### config.mk
export PLATFORM = ihp-sg13g2
export DESIGN_NAME = uart_tx_top
export DESIGN_NICKNAME = d
export VERILOG_FILES = /design/src/rtl/uart_tx_top.sv
export SDC_FILE = /design/constraint.sdc
export NUM_CORES = 1
export LEC_CHECK = 0
export ABC_AREA = 1
export BUFFER_PORTS_ARGS = -buffer_cell sg13g2_buf_2
export CAP_MARGIN = 25
export CORE_MARGIN = 24
export CORE_UTILIZATION = 50
export CTS_CLUSTER_DIAMETER = 80
export DETAILED_ROUTE_END_ITERATION = 16
export PLACE_DENSITY = 0.67
export SLEW_MARGIN = 15
export SYNTH_ARGS = -nofsm -noshare
export SYNTH_HDL_FRONTEND = slang
export SYNTH_SLANG_ARGS = --single-unit
### constraint.sdc
create_clock -name clk -period 3.8 [get_ports clk]
set_input_delay 0.19 -clock clk [delete_from_list [all_inputs] [get_ports clk]]
set_output_delay 0.19 -clock clk [all_outputs]
set_load 0.02 [all_outputs]
### src/rtl/uart_tx_top.sv
// UART transmitter: start bit, 8 data bits LSB first, optional odd/even parity, one stop bit.
// Baud rate and parity mode are latched at frame start and held for the whole frame.
module uart_tx_top #(
    parameter int CLK_FREQ = 50000000
) (
    input  logic       clk,
    input  logic       reset,
    input  logic [1:0] baud_rate,
    input  logic       enable,
    input  logic [7:0] din,
    input  logic [1:0] parity_type,
    output logic       sending,
    output logic       out
);

    localparam int DIV_2400  = CLK_FREQ / 2400;
    localparam int DIV_4800  = CLK_FREQ / 4800;
    localparam int DIV_9600  = CLK_FREQ / 9600;
    localparam int DIV_19200 = CLK_FREQ / 19200;
    localparam int CW        = $clog2(DIV_2400 + 1);

    typedef enum logic [2:0] {IDLE, START, DATA, PARITY, STOP} state_t;

    state_t        state, state_next;
    logic [CW-1:0] div_sel, div_q;
    logic [CW-1:0] baud_cnt, baud_cnt_next;
    logic [2:0]    bit_cnt, bit_cnt_next;
    logic [7:0]    data_q;
    logic          par_en_q, par_bit_q;
    logic          load, tick;
    logic          out_next, sending_next;

    always_comb begin
        // NOTE: every always_comb output gets a default first so no path infers a latch.
        div_sel = CW'(DIV_2400);
        case (baud_rate)
            2'b00:   div_sel = CW'(DIV_2400);
            2'b01:   div_sel = CW'(DIV_4800);
            2'b10:   div_sel = CW'(DIV_9600);
            default: div_sel = CW'(DIV_19200);
        endcase
    end

    assign tick = (baud_cnt == div_q - CW'(1));

    always_comb begin
        state_next    = state;
        bit_cnt_next  = bit_cnt;
        baud_cnt_next = tick ? '0 : baud_cnt + CW'(1);
        load          = 1'b0;
        case (state)
            IDLE: begin
                baud_cnt_next = '0;
                bit_cnt_next  = '0;
                if (enable) begin
                    state_next = START;
                    load       = 1'b1;
                end
            end
            START: begin
                if (tick) begin
                    state_next   = DATA;
                    bit_cnt_next = '0;
                end
            end
            DATA: begin
                if (tick) begin
                    if (bit_cnt == 3'd7) state_next = par_en_q ? PARITY : STOP;
                    else                 bit_cnt_next = bit_cnt + 3'd1;
                end
            end
            PARITY: if (tick) state_next = STOP;
            STOP:   if (tick) state_next = IDLE;
            default: state_next = IDLE;
        endcase

        // Line level is decoded from the next state so out and sending are registered.
        out_next = 1'b1;
        case (state_next)
            START:   out_next = 1'b0;
            DATA:    out_next = data_q[bit_cnt_next];
            PARITY:  out_next = par_bit_q;
            default: out_next = 1'b1;
        endcase
        sending_next = (state_next != IDLE);
    end

    always_ff @(posedge clk) begin
        // NOTE: sequential state uses non-blocking assignments so all registers update together.
        if (reset) begin
            state    <= IDLE;
            baud_cnt <= '0;
            bit_cnt  <= '0;
            out      <= 1'b1;
            sending  <= 1'b0;
        end else begin
            state    <= state_next;
            baud_cnt <= baud_cnt_next;
            bit_cnt  <= bit_cnt_next;
            out      <= out_next;
            sending  <= sending_next;
        end
    end

    // NOTE: frame payload registers need no reset; they are always loaded before use.
    always_ff @(posedge clk) begin
        if (load) begin
            data_q    <= din;
            div_q     <= div_sel;
            par_en_q  <= (parity_type == 2'b01) || (parity_type == 2'b10);
            par_bit_q <= (parity_type == 2'b01) ? ~^din : ^din;
        end
    end

endmodule

### Word-level counts from Yosys, hierarchy flattened

Cells that the tools add are included.

* add/sub/neg operators: 3
* magnitude comparators: 1
* equality and inequality tests: 13
* multiplexer cells: 19
* reduce and logical (&&, ||, !) cells: 7

Operator list (count)
* $pmux 15 s3: 1
* $mux 3: 10
* $add 15x1->15 const B: 1
* $eq 15x15->1: 1
* $pmux 3 s5: 1
* $sub 15x1->15 const B: 1
* $eq 3x2->1 const B: 4
* $pmux 3 s3: 1
* $reduce_xnor 8->1: 1
* $reduce_xor 8->1: 1
* $eq 3x1->1 const B: 2
* $eq 3x3->1 const B: 2
* $eq 2x1->1 const B: 2
* $eq 2x2->1 const B: 2
* $lt 3x4->1 const B: 1
* $mux 1: 4
* $add 3x1->3 const B: 1
* $bmux 1 s3: 1
* $logic_not 3->1: 1
* $pmux 1 s3: 1
* $reduce_bool 3->1: 1
* $reduce_or 3->1: 1
* $logic_not 2->1: 1
* $logic_or 1x1->1: 1

* bits in registers: 48
* bits of input ports: 15

### Logic depth before layout (Yosys ltp)

Gate-level depths: netlist of the first run.

* depth after elaboration: 7
* mapped depth: 25
* depth with buffers taken out: 24

### Worst setup path before layout of the first run

No wires, ideal clock.

* kind: reg2reg
* from: register div_q[9]
* to: register out
* library setup time: 120 ps
* arrival: 1733 ps
* data required time: 3680 ps
* path slack: 1947 ps
* cell stages (with the launch flop): 22
* path buffers: 1
* clock period less this slack: 1853 ps
* cell sequence: dfrbpq_1 > nor2_2 > nand3_1 > nor2_2 > nand3_1 > nor2_2 > nand2_2 > nand2_1 > xnor2_1 > nor2_1 > nand3_1 > buf_4 > nor2_2 > nand2_2 > nand2_2 > nand2_2 > nand2_1 > nand3_1 > nand3_1 > nand3_1 > nand2_1 > nand2_1

* longest elaborated chain between the ends: 7
* elaborated cells between the ends (all ways): 16
* those cells by class: add/sub: 1; eq/ne: 4; mux: 11

Ends and longest elaborated chain
* from (decl): line 25 `logic [CW-1:0] div_sel, div_q;`
* from (signal assigned): line 109 `div_q <= div_sel;`
* $sub 15x1->15 (*): line 44 `assign tick = (baud_cnt == div_q - CW'(1));`
* $eq 15x15->1 (*): line 44
* $mux 3, on equally long branches: line 67, 61
* $pmux 3 s3: line 51 `case (state)`
* $bmux 1 s3: line 81 `DATA: out_next = data_q[bit_cnt_next];`
* $mux 1 (implied by the code): line 81
* $pmux 1 s3 (*): line 79 `case (state_next)`
* to (signal assigned): line 100 `out <= out_next;`
* to (decl): line 13 `output logic out`

Every way passes the cells marked *; elsewhere a longest branch is shown, timed or not. The select of a mux whose other input is x is not followed.
A chain may end at the register's enable or synchronous reset.

### Worst setup path after layout of the first run

Same ends and word-level chain as after synthesis.

==> impl_metrics.yaml, run 1 <==
setup_path:
  timing.critical_path.required_ns: 3.91
  cp_max_fo: 8
  worst_setup_path_end_kind: "flip-flop"
  crit_type: "reg -> reg"
  timing.critical_path.from_type: "flip-flop"
  worst_ep_arrival_time_ns: 2.46
synthesis:
  post_synth_main_area_contributors: "dfrbpq_1 47%, nand2_1 11%, nor2_1 6.6%"
  synth_area_per_cell_um2: 14.0
  summed_instance_area_of_the_synthesized_netlist_um2: 4380
  synth.yosys.warnings: 1
  ys_types: 24
  synth-simple-area-share: 0.322
  synthXorXnorAreaFrac: 0.0596
  synth_most_common_cell: "nand2_1"
  synth_comb_area_leader: "simple AND/OR/NAND/NOR gates"
  yosys.area.top_type_share: 0.469
  post_synthesis_mux_area_share: 0.0331
  ys.flop_type: "dfrbpq_1"
  ys_ff_latch: 42
  ys_seq_area_frac: 0.469
  synth_compound_area_frac: 0.0505
  synthesized_instance_count: 312
  post_synth_most_frequent_cells: "64 x nand2_1, 43 x inv_1, 42 x dfrbpq_1, 40 x nor2_1, 22 x nand3_1"
  most_area_hungry_cell_type_in_the_yosys_netlist: "dfrbpq_1"
timing:
  worst_clock_skew_ns: 0.00474
  report.final.hold_viol_count: 0
  fin_setup_tns_ns: 0
  report.final.slew_viol_count: 0
  finalCritPeriodShare: 0.618
  grt_setup_unrepaired: "false"
  worstMarginPinSlew_ns: 0.320
  finalCriticalPeriod_ns: 2.35
  final-setup-viol-count: 0
  setup_slack_ns: 1.45
  slew-limit-headroom: 0.872
  fmax_mhz: 426
  max_fanout_violation_count: 0
pwr:
  p_comb_frac: 0.118
  vdd_drop_max_mv: 2.78
  p_leak_nw: 231
  power.share.clock: 0.202
  p_sw_frac: 0.188
  seq_power_share: 0.680
  internal-power_w: 0.000775
  power-per-cell-area_nw_per_um2: 192
  power_w: 0.000955
  p_switching_w: 0.000179
layout:
  nNetsFinal: 394
  fillers: 496
  drive_gt1_frac: 0.112
  syn2layout_area_growth_pct: 13.5
  utilization: 0.586
  count_of_inserted_antenna_diode_cells: 0
job:
  timing.max_cap.violations: 0
clock_network:
  postCtsSetupBuffers: 0
  tritoncts_num_sinks: 42
  holdBufCountCts: 0
  clk_pin_slew_ns: 0.04
  htreeDepth: 3
  cts.root.buffer_cell: "buf_4"
  cts.repair.resized: 0
  insertion_delay_ns: 0.23
  ctsLongestPathBuffers: 2
  cts_tree: "done"
  tritoncts_buffer_count: 9
routing:
  detail_route.first_pass.iterations: 4
  routedWlPerCell_um: 17.5
  route.layer.metal2.wl_mm: 3.51
  detail_route.iter0.violations: 135
  viasPerCell: 5.10
  drt_drc_violations_left: 0
  num_vias: 1954
  metal3WireLength_mm: 3.03
  ant_nets: 0
  drt-total-wl_mm: 6.68
  metal4RoutedLength_um: 124
floorplanning:
  tap-cell-count: 0
  initial_utilization: 0.516
  coreArea_um2: 8490
  top_level_ports: 17
  placement_rows: 24
  chipWidth_um: 142
  die-area_um2: 20100
  die_height_um: 142
placed_design:
  detailed_place_hpwl_mm: 5.36
  gp_congestion: 0.484
  dpl_worst_slack_ns: 1.51
  port-buffer-count: 16
global_routing:
  global_route.usage.total: 0.0504
  grt_antenna_before_repair: 0
  grt_first_pass_wirelength_mm: 11.3
  first_global_vias: 2044
  grt_residual_overflow: 0
  pin_count_of_the_biggest_net_entering_global_routing: 9
hold_path:
  hp-class: "in -> reg"
run_status:
  run_status: "finished, final reports clean"
final timing paths:
kind                            endpoint  cells after the start                    from  slack, ns
hold / removal     bit_cnt[0]$_SDFF_PP0_                      2                   reset       0.15
setup reg to reg          out$_SDFF_PP1_                     20      div_q[9]$_DFFE_PP_       1.45
setup / recovery          out$_SDFF_PP1_                     20      div_q[9]$_DFFE_PP_       1.45
hold reg to reg   baud_cnt[0]$_SDFF_PP0_                      1  baud_cnt[0]$_SDFF_PP0_       0.27
metal layers:
metal / vias up / track usage / share of wire
Metal1: 1109 / - / -
Metal2: 807 / 0.124 / 0.53
Metal3: 35 / 0.0818 / 0.45
Metal4: 3 / 0 / 0.019
Metal5: - / 0 / 0.0018
critical path, cell delays in order (launching register included):
cell      delay [ns]
dfrbpq_1        0.21
nor2_2          0.10
nand3_1         0.17
nor2_2          0.11
nand3_1         0.20
nor2_2          0.09
nand2_2         0.08
nand2_1         0.09
xnor2_1         0.08
nor2_1          0.07
nand3_1         0.29
nor2_2          0.16
nand2_2         0.07
nand2_2         0.08
nand2_2         0.08
nand2_1         0.04
nand3_1         0.08
nand3_1         0.05
nand3_1         0.08
nand2_1         0.04
nand2_1         0.04
layout by cell type (no fill, tap or decap):
master and instances:
nand3_1 22, nor2b_1 4, buf_1 4, nor3_1 13, a21oi_1 12, mux2_1 8
nor2_1 40, xor2_1 1, nor2_2 5, or2_1 2, o21ai_1 11, nor3_2 1
nand3b_1 1, inv_1 49, buf_2 16, nand2b_1 2, nor4_1 1, nand2_1 64
buf_4 9, nand4_1 4, xnor2_1 17, a21o_1 1, tiehi 42, dfrbpq_1 42
nand2_2 12
cells by family (layout without fill, tap and decap cells):
logic type / count (synthesis) / in the layout
other: 1 / 42
AOI/OAI and AO/OA: 24 / 24
xor gates and xnor gates: 18 / 18
DFF: 42 / 42
buffers and inverters: 48 / 78
and+or+nand+nor: 171 / 171
muxes: 8 / 8
sequential cells by signal (all words and copies together) (netlist names):
| name | cells |
|---|---|
| bit_cnt | 3 |
| sending | 1 |
| par_bit_q | 1 |
| out | 1 |
| state | 3 |
| div_q | 9 |
| data_q | 8 |
| par_en_q | 1 |
| baud_cnt | 15 |
stage by stage:
step	cells	cell area (µm²)	hold slack (ns)
2_1_floorplan	353	4680	0.243
3_3_place_gp	368	4810	0.260
3_5_place_dp	368	4810	0.264
4_1_cts	383	4980	0.138
5_1_grt	383	4980	0.126
6_report	383	4980	0.147
area by class of cell:
type                       instances  area [µm²]  area share
sequential                        42        2060       0.414
multi-input combinational        221        2040       0.410
tie                               42         305      0.0613
inverter                          43         234      0.0470
timing repair buffer              20         174      0.0350
clock buffer                       9         131      0.0263
clock inverter                     6        32.7     0.00656
power by group through the flow:
stage,sequential (W),clock (W),combinational [W]
3_5_place_dp,0.000658,0,0.000111
5_1_grt,0.000652,0.000223,0.000128
4_1_cts,0.000650,0.000202,0.000112
3_3_place_gp,0.000657,0,0.000109
6_report,0.000649,0.000193,0.000113
2_1_floorplan,0.000653,0,0.0000864
(Power assumes the default switching activity.)
==> run 2: changes to the inputs <==
Settings changed: ABC_AREA 1 to 0, PLACE_DENSITY 0.67 to 0.66.
Clock period 3.8 ns to 2.3 ns, I/O delays scaled along.
==> impl_metrics.yaml, run 2 <==
timing:
  worstMarginPinSlew_ns: 0.376
  max_fanout_violation_count: 0
  slew-limit-headroom: 0.850
  finalCritPeriodShare: 0.878
  finalCriticalPeriod_ns: 2.02
  fin_setup_tns_ns: 0
  fmax_mhz: 495
  grt_setup_unrepaired: "false"
  worst_clock_skew_ns: 0.00575
  report.final.hold_viol_count: 0
  report.final.slew_viol_count: 0
  final-setup-viol-count: 0
placed_design:
  gp_congestion: 0.479
  port-buffer-count: 16
  detailed_place_hpwl_mm: 5.26
  placed_area_um2: 4860
  post-place-cells: 323
global_routing:
  grt_first_pass_wirelength_mm: 11.4
  grt_antenna_before_repair: 0
  pin_count_of_the_biggest_net_entering_global_routing: 9
  busiest_layer: "Metal2"
  grt_util_metal3: 0.0848
  first_global_vias: 1979
  globalRoutemetal2Util: 0.120
  global_route.usage.metal4: 0
  grt_residual_overflow: 0
  global_route.usage.total: 0.0502
setup_path:
  crit_type: "reg -> reg"
  crit-reg2reg-launch: "div_q[8]$_SDFFCE_PN0P_"
  timing.critical_path.from_type: "flip-flop"
  worst_ep_arrival_time_ns: 2.14
  cp_max_fo: 8
  setup.reg_to_reg.worst_slack_ns: 0.28
  worst_setup_path_end_kind: "flip-flop"
  worstSetupStartpoint: "div_q[8]$_SDFFCE_PN0P_"
  regToRegEndpoint: "out$_SDFF_PP1_"
  timing.critical_path.required_ns: 2.42
  r2r_cells: 10
  timing.critical_path.to: "out$_SDFF_PP1_"
clock_network:
  postCtsSetupBuffers: 0
  cts.root.buffer_cell: "buf_4"
  ctsLongestPathBuffers: 2
  htreeDepth: 3
  cts.repair.resized: 0
  holdBufCountCts: 0
  tritoncts_num_sinks: 42
  insertion_delay_ns: 0.23
  clk_pin_slew_ns: 0.05
  cts_tree: "done"
  tritoncts_buffer_count: 9
routing:
  ant_nets: 0
  drt-total-wl_mm: 6.69
  num_vias: 1901
  detail_route.iter0.violations: 92
  drt_drc_violations_left: 0
  detail_route.first_pass.iterations: 4
  viasPerCell: 5.62
  routedWlPerCell_um: 19.8
layout:
  syn2layout_area_growth_pct: 13.5
  count_of_inserted_antenna_diode_cells: 0
  finish.instance_area_um2: 5020
  nNetsFinal: 349
  reg_with_most_ffs: "baud_cnt"
  layoutNonFillerInstCount: 338
  commonest_cells_after_routing_fill_and_taps_aside: "42 x dfrbpq_1, 42 x tiehi, 35 x nor2_1"
  fillers: 454
  largest_reg_flops: 15
  largestRegisters: "baud_cnt (15), div_q (9), data_q (8)"
  drive_gt1_frac: 0.104
floorplanning:
  chipWidth_um: 142
  tap-cell-count: 0
  die_height_um: 142
  initial_utilization: 0.521
  die-area_um2: 20200
  placement_rows: 24
  coreArea_um2: 8490
  top_level_ports: 17
synthesis:
  synth_area_per_cell_um2: 16.6
  post_synth_main_area_contributors: "dfrbpq_1 46%, xnor2_1 7.2%, nor2_1 5.7%"
  most_area_hungry_cell_type_in_the_yosys_netlist: "dfrbpq_1"
  ys_seq_area_frac: 0.465
  synth.yosys.warnings: 1
  ys.flop_type: "dfrbpq_1"
  ys_ff_latch: 42
  yosys.area.top_type_share: 0.465
  synth_most_common_cell: "dfrbpq_1"
  summed_instance_area_of_the_synthesized_netlist_um2: 4430
  synthesized_instance_count: 266
  ys_types: 36
  post_synth_most_frequent_cells: "42 x dfrbpq_1, 35 x nor2_1, 22 x nand2_1, 22 x xnor2_1, 14 x o21ai_1"
pwr:
  vdd_drop_max_mv: 5.67
  power_w: 0.00158
  p_leak_nw: 238
  power-per-cell-area_nw_per_um2: 314
job:
  timing.max_cap.violations: 0
run_status:
  run_status: "finished, final reports clean"
hold_path:
  min-delay-start: "reset"
  hp-class: "in -> reg"
[run 2: worst max-delay path: stages (launching register included)]
cell and delay (ns):
dfrbpq_1 0.25, or4_2 0.31, nor4_1 0.18, or3_1 0.14, and2_1 0.10, nand4_1 0.15
mux2_1 0.20, and2_2 0.15, mux4_1 0.23, or2_1 0.11, a21o_1 0.10
[run 2: layout make-up]
| type | count | area (µm²) | area share |
|---|---|---|---|
| Clock buffer | 9 | 131 | 0.0260 |
| Clock inverter | 6 | 32.7 | 0.00650 |
| Inverter | 10 | 54.4 | 0.0108 |
| Multi-Input combinational cell | 206 | 2250 | 0.447 |
| Sequential cell | 42 | 2060 | 0.410 |
| Tie cell | 42 | 305 | 0.0607 |
| Timing Repair Buffer | 23 | 196 | 0.0390 |
[run 2: power by group]
group	total (W)	switching (W)	internal, W
combinational	0.000170	0.0000835	0.0000864
sequential	0.00109	0.0000358	0.00105
clock	0.000323	0.000171	0.000152
total	0.00158	0.000291	0.00129
[run 2: worst min path at each step]
stage	cells after the start	slack, ns	endpoint
global route	2	0.02	state[0]$_SDFF_PP0_
finish	2	0.04	state[0]$_SDFF_PP0_
global placement	2	0.28	bit_cnt[2]$_SDFF_PP0_
detailed placement	2	0.28	state[0]$_SDFF_PP0_
CTS	2	0.03	state[0]$_SDFF_PP0_
floorplan	1	0.17	bit_cnt[2]$_SDFF_PP0_
[run 2: metal layers]
layer / vias up / routed length, µm
Metal1: 1049 / -
Metal2: 821 / 3420
Metal3: 31 / 3140
Metal4: 0 / 129
Metal5: - / 0
[run 2: kinds of logic (layout without fill, tap and decap cells)]
kind of cell	after synthesis	in the layout	share of synthesized area
buffers and inverters	17	48	0.0254
XOR/XNOR	32	32	0.105
flip-flops	42	42	0.465
AND/OR/NAND/NOR	129	129	0.266
multiplexers	15	15	0.0664
other	1	42	0.00164
AO/OA/AOI/OAI	30	30	0.0705
[run 2: per-stage QoR]
step                hold slack, ns  worst slack (ns)  utilization
floorplan                    0.171             0.471            -
global placement             0.276             0.376        0.572
detailed placement           0.278             0.315        0.572
CTS                         0.0307             0.288        0.592
global route                0.0246             0.119        0.592
finish                      0.0396             0.282        0.592
==> run 3: changes to the inputs <==
Settings changed: MAX_ROUTING_LAYER from default to Metal4, REMOVE_ABC_BUFFERS from default to 1.
==> impl_metrics.yaml, run 3 (synthesis results as in run 2) <==
timing:
  finalCriticalPeriod_ns: 2.00
  worst_clock_skew_ns: 0.00728
  grt_setup_unrepaired: "false"
  report.final.hold_viol_count: 0
  fin_setup_tns_ns: 0
  finalCritPeriodShare: 0.868
  worstMarginPinSlew_ns: 0.410
  holdWs_ns: 0.0237
  final-setup-viol-count: 0
  max_fanout_violation_count: 0
  fmax_mhz: 501
  slew-limit-headroom: 0.837
  report.final.slew_viol_count: 0
routing:
  drt-total-wl_mm: 6.80
  top_layer_used: "Metal4"
  metal4RoutedLength_um: 110
  routedWlPerCell_um: 20.1
  viasPerCell: 5.58
  metal3WireLength_mm: 3.09
  route.layer.metal2.wl_mm: 3.59
  ant_nets: 0
  drt_drc_violations_left: 0
  detail_route.iter0.violations: 71
  detail_route.first_pass.iterations: 4
  num_vias: 1886
setup_path:
  r2r_cells: 10
  worst_setup_path_end_kind: "flip-flop"
  timing.critical_path.from_type: "flip-flop"
  setup.reg_to_reg.worst_slack_ns: 0.30
  cp_max_fo: 8
  path_buf_inv: 0
  crit_type: "reg -> reg"
  crit-reg2reg-launch: "div_q[8]$_SDFFCE_PN0P_"
  timing.critical_path.required_ns: 2.42
  critical_path.cell_chain: "or4_2 > nor4_1 > or3_1 > and2_1 > nand4_1 > mux2_1 > and2_2 > mux4_1 > or2_1 > a21o_1"
  regToRegEndpoint: "out$_SDFF_PP1_"
  worst_ep_arrival_time_ns: 2.12
  cpLargestDelayFamily: "simple AND/OR/NAND/NOR gates"
  cp_slowest_stage_delay_ns: 0.31
  timing.critical_path.slowest_stage_cell: "or4_2"
pwr:
  power-per-cell-area_nw_per_um2: 314
  p_leak_nw: 232
  p_sw_frac: 0.184
  p_comb_frac: 0.108
  power_w: 0.00158
  seq_power_share: 0.689
  p_switching_w: 0.000290
  vdd_drop_max_mv: 2.97
  power.share.clock: 0.203
  internal-power_w: 0.00129
clock_network:
  insertion_delay_ns: 0.24
  cts.repair.resized: 0
  ctsLongestPathBuffers: 2
  htreeDepth: 3
  clk_pin_slew_ns: 0.05
  cts.root.buffer_cell: "buf_4"
  tritoncts_buffer_count: 9
  postCtsSetupBuffers: 0
  holdBufCountCts: 0
  tritoncts_num_sinks: 42
  cts_tree: "done"
layout:
  largestRegisters: "baud_cnt (15), div_q (9), data_q (8)"
  largest_reg_flops: 15
  count_of_inserted_antenna_diode_cells: 0
  nNetsFinal: 349
  reg_with_most_ffs: "baud_cnt"
  commonest_cells_after_routing_fill_and_taps_aside: "42 x dfrbpq_1, 42 x tiehi, 35 x nor2_1"
  fillers: 477
  syn2layout_area_growth_pct: 13.5
  drive_gt1_frac: 0.104
run_status:
  run_status: "finished, final reports clean"
hold_path:
  whs_path_depth: 2
  min-delay-start: "reset"
  worstHoldEndpoint: "bit_cnt[2]$_SDFF_PP0_"
  hp-class: "in -> reg"
global_routing:
  grt_first_pass_wirelength_mm: 11.3
  grt_antenna_before_repair: 0
  pin_count_of_the_biggest_net_entering_global_routing: 9
  global_route.usage.total: 0.0703
  grt_residual_overflow: 0
  first_global_vias: 1912
floorplanning:
  placement_rows: 24
  initial_utilization: 0.521
  die_height_um: 142
  die-area_um2: 20200
  coreArea_um2: 8490
  chipWidth_um: 142
  top_level_ports: 17
  tap-cell-count: 0
placed_design:
  detailed_place_hpwl_mm: 5.37
  gp_congestion: 0.565
  port-buffer-count: 16
job:
  timing.max_cap.violations: 0
run 3: cell counts in the layout (fill, tap and decap cells not counted):
Identical to the previous run, type by type.
run 3: stage by stage:
| stage | instances | util | instance area (µm²) | setup slack, ns |
|---|---|---|---|---|
| floorplan | 300 | - | 4660 | 0.471 |
| global placement | 323 | 0.572 | 4860 | 0.383 |
| global route | 338 | 0.592 | 5020 | 0.114 |
| finish | 338 | 0.592 | 5020 | 0.305 |
| detailed placement | 323 | 0.572 | 4860 | 0.324 |
| CTS | 338 | 0.592 | 5020 | 0.325 |
run 3: final cells by class:
type / instances / area (µm²) / share of cell area
clock buffers: 9 / 131 / 0.0260
clock inverters: 6 / 32.7 / 0.00650
inverters: 10 / 54.4 / 0.0108
multi-input cells: 206 / 2250 / 0.447
flip-flops and latches: 42 / 2060 / 0.410
tie cells: 42 / 305 / 0.0607
repair buffers: 23 / 196 / 0.0390
run 3: layer usage:
layer | global-route usage | vias to the layer above
Metal1 | - | 1045
Metal2 | 0.129 | 818
Metal3 | 0.0795 | 23
Metal4 | 0 | 0
Metal5 | - | -
run 3: worst max-delay path by stage:
stage,cells after the start,to,from,slack (ns)
after detailed placement,10,out$_SDFF_PP1_,div_q[8]$_SDFFCE_PN0P_,0.32
after global routing,10,out$_SDFF_PP1_,div_q[8]$_SDFFCE_PN0P_,0.11
final,10,out$_SDFF_PP1_,div_q[8]$_SDFFCE_PN0P_,0.30
after global placement,10,out$_SDFF_PP1_,div_q[8]$_SDFFCE_PN0P_,0.38
after CTS,10,out$_SDFF_PP1_,div_q[8]$_SDFFCE_PN0P_,0.33
after floorplan,10,out$_SDFF_PP1_,div_q[8]$_SDFFCE_PN0P_,0.47
run 3: power by group through the flow:
stage | sequential [W] | combinational [W] | clock, W
2_1_floorplan | 0.00109 | 0.000130 | 0
3_3_place_gp | 0.00110 | 0.000167 | 0
3_5_place_dp | 0.00110 | 0.000168 | 0
4_1_cts | 0.00109 | 0.000170 | 0.000333
5_1_grt | 0.00109 | 0.000191 | 0.000369
6_report | 0.00109 | 0.000170 | 0.000320
